## src/rtl/npl_cpu_pkg.sv

```systemverilog
// npl_cpu_pkg
// Shared definitions for the data-memory port arbiter: datapath widths,
// arbiter FSM state encoding, requester port IDs and memory control codes.
package npl_cpu_pkg;

    localparam int WIDTH    = 32;
    localparam int ADDRSIZE = 12;

    typedef enum logic [1:0] {
        ARB_IDLE   = 2'd0,
        ARB_ACCESS = 2'd1,
        ARB_RESP   = 2'd2
    } arb_state_t;

    // Requester identities; also used as the last-owner encoding
    localparam logic PORT_CPU = 1'b0;
    localparam logic PORT_EXT = 1'b1;

    // MEM_CTRL encodings
    localparam logic MEM_RD = 1'b0;
    localparam logic MEM_WR = 1'b1;

endpackage

```

## src/rtl/mem_arb_pick.sv

```systemverilog
// mem_arb_pick
// Combinational winner selection between the CPU port (0) and the external
// loader/debug port (1).
//   req0, req1     : pending requests
//   lock0, lock1   : owner keeps priority while its lock and request are high
//   last_owner     : port that won the previous arbitration
//   valid          : at least one request is pending
//   winner         : selected port (meaningful only when valid)
// Configuration macro MEM_ARB_RR_EN: defined selects round-robin tie breaking,
// undefined selects fixed priority with port 0 winning every tie.
module mem_arb_pick
    import npl_cpu_pkg::*;
(
    input  logic req0,
    input  logic req1,
    input  logic lock0,
    input  logic lock1,
    input  logic last_owner,
    output logic valid,
    output logic winner
);

    // A locked owner that is still requesting beats everything; otherwise a
    // tie is broken by the configured policy and a lone request simply wins.
    always_comb begin
        valid  = req0 | req1;
        winner = PORT_CPU;
        if (last_owner == PORT_CPU && lock0 && req0) begin
            winner = PORT_CPU;
        end else if (last_owner == PORT_EXT && lock1 && req1) begin
            winner = PORT_EXT;
        end else if (req0 && req1) begin
`ifdef MEM_ARB_RR_EN
            winner = ~last_owner;
`else
            winner = PORT_CPU;
`endif
        end else if (req1) begin
            winner = PORT_EXT;
        end else begin
            winner = PORT_CPU;
        end
    end

endmodule

```

## src/rtl/mem_port_arbiter.sv

```systemverilog
// mem_port_arbiter
// Shares the single-ported 4096 x 32 data memory between the CPU (port 0)
// and a program loader / debug master (port 1). One access at a time:
// arbitration edge -> ACCESS (grant, memory driven) -> RESP (read data
// returned, completion strobe on the following cycle).
//   clk, rst              : rising-edge clock, async active-high reset
//   reqN, wrN, addrN      : request, write enable, word address per port
//   wdataN, lockN         : write data, priority lock per port
//   gntN                  : one-cycle accept pulse (during ACCESS)
//   doneN, rdataN         : one-cycle completion pulse, read data (held)
//   MEM_ADDR, MEM_OUT     : memory address and write data (hold when idle)
//   MEM_CTRL              : 1 = write, only ever high during ACCESS
//   MEM_IN                : memory read data, valid during RESP
// Configuration macro MEM_ARB_RR_EN selects round-robin tie breaking (see
// mem_arb_pick); the default build uses fixed priority for port 0.
module mem_port_arbiter #(
    parameter int WIDTH    = npl_cpu_pkg::WIDTH,
    parameter int ADDRSIZE = npl_cpu_pkg::ADDRSIZE
) (
    input  logic                clk,
    input  logic                rst,
    input  logic                req0,
    input  logic                req1,
    input  logic                wr0,
    input  logic                wr1,
    input  logic [ADDRSIZE-1:0] addr0,
    input  logic [ADDRSIZE-1:0] addr1,
    input  logic [0:WIDTH-1]    wdata0,
    input  logic [0:WIDTH-1]    wdata1,
    input  logic                lock0,
    input  logic                lock1,
    output logic                gnt0,
    output logic                gnt1,
    output logic                done0,
    output logic                done1,
    output logic [0:WIDTH-1]    rdata0,
    output logic [0:WIDTH-1]    rdata1,
    output logic [ADDRSIZE-1:0] MEM_ADDR,
    output logic [0:WIDTH-1]    MEM_OUT,
    output logic                MEM_CTRL,
    input  logic [0:WIDTH-1]    MEM_IN
);

    import npl_cpu_pkg::*;

    arb_state_t          state;
    arb_state_t          state_next;
    logic                owner_q;
    logic                wr_q;
    logic [ADDRSIZE-1:0] addr_q;
    logic [0:WIDTH-1]    wdata_q;
    logic                pick_valid;
    logic                pick_winner;
    logic                arb_window;

    mem_arb_pick u_pick (
        .req0       (req0),
        .req1       (req1),
        .lock0      (lock0),
        .lock1      (lock1),
        .last_owner (owner_q),
        .valid      (pick_valid),
        .winner     (pick_winner)
    );

    // Requests are only looked at in IDLE and RESP; ACCESS ignores them
    assign arb_window = (state == ARB_IDLE) || (state == ARB_RESP);

    always_ff @(posedge clk or posedge rst) begin
        if (rst) begin
            state <= ARB_IDLE;
        end else begin
            state <= state_next;
        end
    end

    // Next state plus the state-decoded outputs; grant and write strobe are
    // combinational from state so reset kills them immediately.
    always_comb begin
        state_next = state;
        gnt0       = 1'b0;
        gnt1       = 1'b0;
        MEM_CTRL   = MEM_RD;
        case (state)
            ARB_IDLE: begin
                if (pick_valid) state_next = ARB_ACCESS;
            end
            ARB_ACCESS: begin
                gnt0       = (owner_q == PORT_CPU);
                gnt1       = (owner_q == PORT_EXT);
                MEM_CTRL   = wr_q;
                state_next = ARB_RESP;
            end
            ARB_RESP: begin
                state_next = pick_valid ? ARB_ACCESS : ARB_IDLE;
            end
            default: state_next = ARB_IDLE;
        endcase
    end

    // The latched request doubles as the memory address/data drivers, so
    // MEM_ADDR and MEM_OUT naturally hold between accesses. Completion and
    // read data use the current owner before it is overwritten by a
    // back-to-back arbitration in the same edge. Last owner resets to port 1
    // so port 0 wins the first round-robin tie.
    always_ff @(posedge clk or posedge rst) begin
        if (rst) begin
            owner_q <= PORT_EXT;
            wr_q    <= MEM_RD;
            addr_q  <= '0;
            wdata_q <= '0;
            done0   <= 1'b0;
            done1   <= 1'b0;
            rdata0  <= '0;
            rdata1  <= '0;
        end else begin
            if (arb_window && pick_valid) begin
                owner_q <= pick_winner;
                wr_q    <= pick_winner ? wr1 : wr0;
                addr_q  <= pick_winner ? addr1 : addr0;
                wdata_q <= pick_winner ? wdata1 : wdata0;
            end
            done0 <= (state == ARB_RESP) && (owner_q == PORT_CPU);
            done1 <= (state == ARB_RESP) && (owner_q == PORT_EXT);
            if (state == ARB_RESP && wr_q == MEM_RD) begin
                if (owner_q == PORT_CPU) rdata0 <= MEM_IN;
                else                     rdata1 <= MEM_IN;
            end
        end
    end

    assign MEM_ADDR = addr_q;
    assign MEM_OUT  = wdata_q;

endmodule

```

## config.mk

```make
export PLATFORM = asap7
export DESIGN_NAME = mem_port_arbiter
export DESIGN_NICKNAME = d
export VERILOG_FILES = /design/src/rtl/npl_cpu_pkg.sv /design/src/rtl/mem_arb_pick.sv /design/src/rtl/mem_port_arbiter.sv
export SDC_FILE = /design/constraint.sdc
export NUM_CORES = 1
export LEC_CHECK = 0
export BUFFER_PORTS_ARGS = -buffer_cell BUFx3_ASAP7_75t_R
export CORE_AREA = 2 2 15.9 16.1
export CORNER = BC
export DETAILED_ROUTE_END_ITERATION = 8
export DIE_AREA = 0 0 17.9 18.1
export GPL_ROUTABILITY_DRIVEN = 0
export MAX_ROUTING_LAYER = M5
export PLACE_DENSITY = 0.73
export SLEW_MARGIN = 20
export SYNTH_ARGS = -nofsm -noshare
export SYNTH_HDL_FRONTEND = slang
export SYNTH_SLANG_ARGS = --single-unit
```

## constraint.sdc

```tcl
# times in ps, capacitances in fF
create_clock -name clk -period 390 [get_ports clk]
set_clock_uncertainty 5 [all_clocks]
set_input_delay 58.5 -clock clk [delete_from_list [all_inputs] [get_ports clk]]
set_output_delay 58.5 -clock clk [all_outputs]
set_load 5 [all_outputs]
```

==> results.toml, run 1 <==
[placed_design]
port_buffers = 239
dp_hpwl_mm = 1.63
dp_cells = 1016

[worst_setup_path]
crit_path_start = "state[0]$_DFFE_PP0P_"
cp-start-kind = "register"
worst_path_max_delay_cell = "BUFx3"
critical_path_class = "reg2reg"
r2r-start = "state[0]$_DFFE_PP0P_"
endpoint_kind = "register"
path_max_fanout = 51
slowest_delay_ps = 46
cp_num_buf_inv = 2
required_ps = 432
crit_family = "buffers and inverters"
cp_common_cell = "BUFx3"
arrival_ps = 302
path_cells = "BUFx3, OAI21x1, BUFx3, NOR2x1, AOI221x1"

[layout]
syn_to_final_growth_pct = 36.4
n_antenna_cell = 0
final_nets = 1061
layout-drive-gt1-share_pct = 36.8
final_cells = 1044

[floorplan]
die_x_um = 17.9
ioPinCount = 241
start_util_pct = 44.9
die_h_um = 18.1
fp-row-count = 51
die-area_um2 = 324
core_area_um2 = 190

[detailed_routing]
routedWlPerCell_um = 2.09
ant_nets = 0
vias = 6371
routed_via_density = 6.10
firstDrtPassIters = 4
wl_mm = 2.18
drtIter0Drc = 115
drc = 0

[sta]
tightest_slew_ps = 181
slew_headroom_pct = 43.4
holdWs_ps = 6.33
setup-violations-final = 0
hold_viol = 0
fmax_mhz = 3860
fin_tns_setup_ps = 0
slew_violations = 0
min_period_ps = 259
rsz0062_at_grt = "false"
period_share_pct = 66.5

[run]
drv_cap = 0

[global_route]
grt_pass1_wl_mm = 3.33
grt-ovfl-total = 0
track_usage_pct = 10.6
grt_pass1_vias = 6157
grt_max_degree = 67

[synthesis]
synthTopCellsByArea = "DFFASRHQNx1 51%, AOI221x1 11%, INVx1 8.2%"
syn-cell-area_um2 = 85.4
synth_cells = 596
synth.most_common_cell = "INVx1"
yosysTopAreaCell = "DFFASRHQNx1"
synth_seq_area_share_pct = 50.6
synth_commonest_cells = "161 x INVx1, 114 x DFFASRHQNx1, 65 x NAND2x1"
yosysTopAreaCellShare_pct = 50.6
yosys_warnings = 1
avgSynthCellArea_um2 = 0.143
ys_async_sr_fraction_pct = 100
yosys_register_bits = 114
ys.flop_type = "DFFASRHQNx1"
synth_cell_types = 18

[hold_path]
hp-class = "in2reg"
hold_start = "MEM_IN[31]"

[clock_network]
clock-root-buffer = "BUFx4"
clk_pin_slew_ps = 10
clock_latency_ps = 60
cts.path.max_buffers = 2
cts_inserted_buffers = 17
cts_resized = 0
postCtsSetupBuffers = 0
h-tree-depth = 4
cts_tree = "built"
hold_buffers = 0
clock_sinks = 114

[power_and_ir_drop]
p_per_area_mw_per_mm2 = 20500
p_leak_nw = 55.0
total_power_w = 0.00239
ir_drop_uv = 4950

[run_status]
outcome = "finished clean"
per-stage QoR:
stage                     worst slack (ps)  utilization [%]  instance area, µm²
after global placement                 143             58.5                 111
after detailed placement               140             58.5                 111
after floorplan                       29.2                -                90.4
after global routing                   129             61.2                 116
after CTS                              149             61.2                 116
final                                  131             61.2                 116
worst paths after layout:
check | slack [ps] | depth (start not counted) | end
setup / recovery | 131 | 5 | MEM_OUT[29]$_DFFE_PP0P_
hold / removal | 6 | 2 | rdata0[31]$_DFFE_PP0P_
setup reg to reg | 131 | 5 | MEM_OUT[29]$_DFFE_PP0P_
hold reg to reg | 40 | 1 | done0$_DFF_PP0_
max in group asynchronous | 282 | 3 | rdata1[9]$_DFFE_PP0P_
min in group asynchronous | 13 | 2 | MEM_ADDR[0]$_DFFE_PP0P_
flip-flops by register name, summed over array words and instances (netlist names):
signal	cells
MEM_ADDR	12
MEM_OUT	32
done0	1
done1	1
owner_q	1
rdata0	32
rdata1	32
state	2
wr_q	1
final cells by class:
class | instances | area (µm²)
inverter | 163 | 7.17
clock buffer | 26 | 5.02
sequential | 114 | 43.2
tap | 102 | 2.97
timing repair buffer | 248 | 21.9
multi-input combinational | 275 | 31.1
clock inverter | 2 | 0.175
fill | 1039 | 73.9
tie | 114 | 4.99
logic make-up (layout without fill, tap and decap cells):
kind of cell           Yosys count  count (layout)  share of synthesized area, %
buffers and inverters          206             439                          13.0
and+or+nand+nor                163             163                          17.6
DFF                            114             114                          50.6
AOI/OAI and AO/OA              112             112                          18.8
other                            1             114                        0.0512
power breakdown:
part / switching [W] / internal [W] / total [W]
clock: 0.000176 / 0.000356 / 0.000533
sequential: 0.000127 / 0.000677 / 0.000803
combinational: 0.000570 / 0.000486 / 0.00106
worst reg2reg max path: stages, from the launching register on:
cell and delay, ps:
DFFASRHQNx1 44, BUFx3 46, OAI21x1 33, BUFx3 41, NOR2x1 61, AOI221x1 18
layer usage:
| layer | track usage (%) | wire (µm) | share of wire, % | up-vias |
|---|---|---|---|---|
| M1 | - | - | - | 2451 |
| M2 | 16.9 | 775 | 36 | 3331 |
| M3 | 13.7 | 890 | 41 | 468 |
| M4 | 6.65 | 366 | 17 | 121 |
| M5 | 3.26 | 146 | 6.7 | 0 |
| M6 | - | 0 | 0 | 0 |
| M7 | - | 0 | 0 | - |
placed cells by master, fill, tap and decap left out, drive strengths merged:
master and instances:
INV 165, NAND2 66, BUF 274, DFFASRHQN 114, OA21 64, AND3 5
AO21 1, NOR2 45, AO32 1, TIEHI 114, AOI221 45, OAI21 1
OR4 2, AND4 45
Power figures use the tool's default switching activity.
==> inputs of run 2 (changes only) <==
==> constraint.sdc (replaced) <==
# times in ps, capacitances in fF
create_clock -name clk -period 245 [get_ports clk]
set_clock_uncertainty 5 [all_clocks]
set_input_delay 36.75 -clock clk [delete_from_list [all_inputs] [get_ports clk]]
set_output_delay 36.75 -clock clk [all_outputs]
set_load 5 [all_outputs]
==> run 2 against run 1 <==
Against the previous run: die area unchanged; non-clock buffer count grew 160; register-to-register slack lost 99 ps; highest routed layer unchanged.
==> results.toml, run 2 (synthesis results as in run 1) <==
[detailed_routing]
m4_wirelength_um = 386
wl_m2_um = 809
ant_nets = 0
firstDrtPassIters = 4
wl_mm = 2.37
vias = 7295
drc = 0
drtIter0Drc = 168
routed_via_density = 6.04
m3WireLength_mm = 1.02
routedWlPerCell_um = 1.97

[clock_network]
cts.path.max_buffers = 2
clk_pin_slew_ps = 10
cts_resized = 0
clock_latency_ps = 60
clock-root-buffer = "BUFx4"
clock_sinks = 114
h-tree-depth = 4
cts_tree = "built"
cts_inserted_buffers = 17
postCtsSetupBuffers = 0

[global_route]
grt_max_degree = 68
grt_pass1_wl_mm = 3.67
track_usage_pct = 11.6
grt-ovfl-total = 0
grt_pass1_vias = 6902

[run_status]
outcome = "finished clean"

[power_and_ir_drop]
ir_drop_uv = 8670
p_per_area_mw_per_mm2 = 30200
p_leak_nw = 63.0

[layout]
layout_commonest_cell = "BUFx3"
layout-drive-gt1-share_pct = 46.2
layout.cells.most_common_list = "247 x BUFx3, 160 x INVx1, 156 x BUFx2"
final_nets = 1221
n_antenna_cell = 0
syn_to_final_growth_pct = 50.9

[sta]
hold_viol = 0
slew_violations = 0
period_share_pct = 86.9
slew_headroom_pct = 60.6
rsz0062_at_grt = "false"
min_period_ps = 213
tightest_slew_ps = 126
fin_tns_setup_ps = 0
setup-violations-final = 0
fmax_mhz = 4700
worst_slack_ps = 32.0

[floorplan]
fp-row-count = 51
ioPinCount = 241
core_area_um2 = 190
start_util_pct = 44.9
die_x_um = 17.9
die-area_um2 = 324
die_h_um = 18.1

[worst_setup_path]
path_max_fanout = 46
critical_path_class = "reg2reg"
cp-start-kind = "register"
required_ps = 285
arrival_ps = 253
endpoint_kind = "register"

[run]
drv_cap = 0

[placed_design]
post-place-ws_ps = 56.1
port_buffers = 239
dp_hpwl_mm = 1.67

[hold_path]
hp-class = "in2reg"
run 2: power by group:
part | switching, W | internal [W]
Combinational | 0.000926 | 0.000817
Clock | 0.000302 | 0.000566
Sequential | 0.000205 | 0.00108
Total | 0.00143 | 0.00246
run 2: critical path, stage by stage, from the launching register on:
cell,delay (ps)
DFFASRHQNx1,51
INVx2,15
OR4x2,36
BUFx6f,22
NAND2x1,21
OA21x2,18
run 2: path summary, 6_finish.rpt:
kind | depth (start not counted) | end | start | slack, ps
worst min register to register | 1 | MEM_ADDR[6]$_DFFE_PP0P_ | MEM_ADDR[6]$_DFFE_PP0P_ | 40
min in group asynchronous | 4 | MEM_OUT[3]$_DFFE_PP0P_ | rst | 13
max in group asynchronous | 5 | rdata1[24]$_DFFE_PP0P_ | rst | 132
worst max-delay path | 5 | rdata1[4]$_DFFE_PP0P_ | state[0]$_DFFE_PP0P_ | 32
worst max register to register | 5 | rdata1[4]$_DFFE_PP0P_ | state[0]$_DFFE_PP0P_ | 32
worst min-delay path | 4 | MEM_OUT[28]$_DFFE_PP0P_ | wdata0[28] | 2
run 2: metal layers:
| metal | vias to the layer above | GRT usage [%] | share of wire [%] |
|---|---|---|---|
| M6 | 0 | - | 0 |
| M1 | 2774 | - | - |
| M2 | 3827 | 18.7 | 34 |
| M4 | 143 | 5.65 | 16 |
| M5 | 0 | 4.00 | 6.7 |
| M3 | 551 | 15.8 | 43 |
| M7 | - | - | 0 |
run 2: per-stage QoR:
stage	total power (W)	area, µm²	hold slack (ps)	std cells	utilization [%]
after floorplan	0.00241	90.4	36.6	709	-
after global placement	0.00298	112	40.2	1021	58.9
after detailed placement	0.00299	112	39.7	1021	58.9
after CTS	0.00392	129	0.0253	1204	67.6
after global routing	0.00402	129	0.000153	1207	67.7
final	0.00389	129	2.00	1207	67.7
run 2: layout make-up:
class | instances | area (µm²)
inverters | 163 | 7.17
multi-input cells | 275 | 31.1
fillers | 973 | 61.5
repair buffers | 408 | 34.1
flip-flops and latches | 114 | 43.2
well taps | 102 | 2.97
tie cells | 114 | 4.99
clock buffers | 25 | 4.90
clock inverters | 6 | 0.481
run 2: timing repair:
action,CTS,global route
setup endpoints to repair,0,0
hold buffers,152,3
endpoints found under the hold margin,131,3
==> inputs of run 3 (changes only) <==
--- a/config.mk
+++ b/config.mk
@@ -6,14 +6,16 @@
 export NUM_CORES = 1
 export LEC_CHECK = 0
 export BUFFER_PORTS_ARGS = -buffer_cell BUFx3_ASAP7_75t_R
-export CORE_AREA = 2 2 15.9 16.1
+export CORE_AREA = 2 2 16.1 16.3
 export CORNER = BC
 export DETAILED_ROUTE_END_ITERATION = 8
-export DIE_AREA = 0 0 17.9 18.1
+export DIE_AREA = 0 0 18.1 18.3
 export GPL_ROUTABILITY_DRIVEN = 0
 export MAX_ROUTING_LAYER = M5
-export PLACE_DENSITY = 0.73
+export PLACE_DENSITY = 0.72
 export SLEW_MARGIN = 20
 export SYNTH_ARGS = -nofsm -noshare
 export SYNTH_HDL_FRONTEND = slang
+export SYNTH_HIERARCHICAL = 1
+export SYNTH_MINIMUM_KEEP_SIZE = 0
 export SYNTH_SLANG_ARGS = --single-unit
==> run 3 against run 2 <==
Against the previous run: core utilization is 4.3 points lower; clock power fell by 7.8%; non-clock buffer count down 57; sequential share of layout area up 1.0 points; combinational power fell by 5%; die area up 2.2%.
==> results.toml, run 3 <==
[detailed_routing]
wl_m2_um = 792
top_layer = "M5"
routed_via_density = 6.12
firstDrtPassIters = 4
routedWlPerCell_um = 2.00
drtIter0Drc = 209
vias = 7269
wl_mm = 2.37
drc = 0
ant_nets = 0
m4_wirelength_um = 416
m3WireLength_mm = 1.01

[global_route]
track_usage_pct = 11.2
grt_max_degree = 67
grt_pass1_wl_mm = 3.62
grt-ovfl-total = 0
grt_pass1_vias = 6800

[sta]
min_period_ps = 234
hold_viol = 0
rsz0062_at_grt = "false"
slew_violations = 0
fmax_mhz = 4270
period_share_pct = 95.6
slew_headroom_pct = 51.2
fin_tns_setup_ps = 0
setup-violations-final = 0
holdWs_ps = 5.44
worst_slack_ps = 10.8
tightest_slew_ps = 156

[clock_network]
clock_sinks = 114
clock_latency_ps = 60
clk_pin_slew_ps = 11
h-tree-depth = 4
cts_tree = "built"
clock-root-buffer = "BUFx4"
cts_inserted_buffers = 17
cts.path.max_buffers = 2

[synthesis]
yosys_register_bits = 114
ys_async_sr_fraction_pct = 100
syn-cell-area_um2 = 87.1
ys.flop_type = "DFFASRHQNx1"
synthTopCellsByArea = "DFFASRHQNx1 50%, AOI21x1 10%, INVx1 9.6%"
synth_cell_types = 21
synth.most_common_cell = "INVx1"
synth_commonest_cells = "191 x INVx1, 114 x DFFASRHQNx1, 77 x AOI21x1"
avgSynthCellArea_um2 = 0.136
yosysTopAreaCellShare_pct = 49.6
yosysTopAreaCell = "DFFASRHQNx1"
synth_cells = 642
yosys_warnings = 33
synth_seq_area_share_pct = 49.6

[floorplan]
die_x_um = 18.1
fp-row-count = 52
ioPinCount = 241
die_h_um = 18.3
start_util_pct = 44.2
die-area_um2 = 331
core_area_um2 = 197

[layout]
layout-drive-gt1-share_pct = 43.5
layout_commonest_cell = "BUFx3"
fillers = 1035
layout.cells.most_common_list = "249 x BUFx3, 190 x INVx1, 114 x DFFASRHQNx1, 114 x TIEHIx1, 95 x BUFx2"
syn_to_final_growth_pct = 43.5
n_antenna_cell = 0
final_nets = 1198
final_cells = 1187

[worst_setup_path]
crit_path_start = "owner_q$_DFFE_PP1P_"
path_cells = "INVx2, AND2x2, OA21x2, BUFx6f, NAND2x1, OA211x2, BUFx2, AOI21x1"
critical_path_class = "reg2reg"
arrival_ps = 274
required_ps = 285
worst_path_max_delay_cell = "DFFASRHQNx1"
r2r-start = "owner_q$_DFFE_PP1P_"
endpoint_kind = "register"
cp-start-kind = "register"
slowest_delay_ps = 48
path_max_fanout = 21

[placed_design]
post-place-ws_ps = 30.7
dp_hpwl_mm = 1.80
dp_cells = 1063
port_buffers = 239

[power_and_ir_drop]
ir_drop_uv = 7420
total_power_w = 0.00371
p_per_area_mw_per_mm2 = 29700
p_leak_nw = 63.9

[run_status]
outcome = "finished clean"

[hold_path]
hold_start = "MEM_IN[19]"
hp-class = "in2reg"

[run]
drv_cap = 0
## run 3: cell types whose count changed after synthesis, moves of 9 or more
cell / before / now
AND5x1: 0 / 32
AOI21x1: 0 / 77
OR5x1: 0 / 32
BUFx3: 10 / 1
NOR2x1: 45 / 0
AND4x1: 45 / 1
NAND2x1: 65 / 46
BUFx2: 24 / 45
OA211x2: 0 / 45
OA21x2: 64 / 34
INVx1: 161 / 191
AOI221x1: 45 / 0
## run 3: final timing paths
path	endpoint	slack [ps]	depth (start not counted)
max	MEM_OUT[1]$_DFFE_PP0P_	11	8
min	rdata0[19]$_DFFE_PP0P_	5	4
max reg2reg	MEM_OUT[1]$_DFFE_PP0P_	11	8
min reg2reg	MEM_OUT[1]$_DFFE_PP0P_	34	1
max in group asynchronous	MEM_ADDR[1]$_DFFE_PP0P_	151	5
min in group asynchronous	rdata1[11]$_DFFE_PP0P_	10	4
## run 3: cells by family after synthesis
logic type | share of synthesized area (%)
flip-flops | 49.6
AO/OA/AOI/OAI | 20.3
AND/OR/NAND/NOR | 14.4
other | 0.0502
buffers and inverters | 15.6
## run 3: repair_timing
action	4_1_cts	5_1_grt
setup buffers	1	0
cloned	0	0
endpoints found under the hold margin	67	0
hold buffers	92	0
resized for setup	2	5
endpoints found under the setup margin	3	3
## run 3: final cells by class
class / instances / area [µm²] / share of cell area (%)
Clock buffer: 24 / 4.34 / 3.48
Clock inverter: 8 / 0.612 / 0.490
Inverter: 195 / 8.63 / 6.90
Multi-Input combinational cell: 277 / 30.2 / 24.2
Sequential cell: 114 / 43.2 / 34.6
Tap cell: 104 / 3.03 / 2.43
Tie cell: 114 / 4.99 / 3.99
Timing Repair Buffer: 351 / 29.9 / 24.0
## run 3: worst max-delay path, delay by kind of cell, from the launching register on
kind	cells	cell delay, ps
AO/OA/AOI/OAI	3	73
buffers and inverters	3	57
flip-flops	1	48
AND/OR/NAND/NOR	2	25
## run 3: metal layers
metal | up-vias | track usage [%]
M1 | 2830 | -
M2 | 3794 | 16.9
M3 | 522 | 14.9
M4 | 123 | 7.23
M5 | 0 | 3.95
M6 | 0 | -
M7 | - | -
## run 3: through the flow
stage	cell area, µm²	utilization (%)
global placement	113	57.4
CTS	125	63.4
floorplan	92.1	-
finish	125	63.4
detailed placement	113	57.4
global route	125	63.4
## run 3: where the power goes
group	leakage (nW)	switching (W)	internal, W
combinational	45.6	0.000952	0.000710
sequential	13.9	0.000169	0.00108
clock	4.45	0.000302	0.000499
total	63.9	0.00142	0.00229
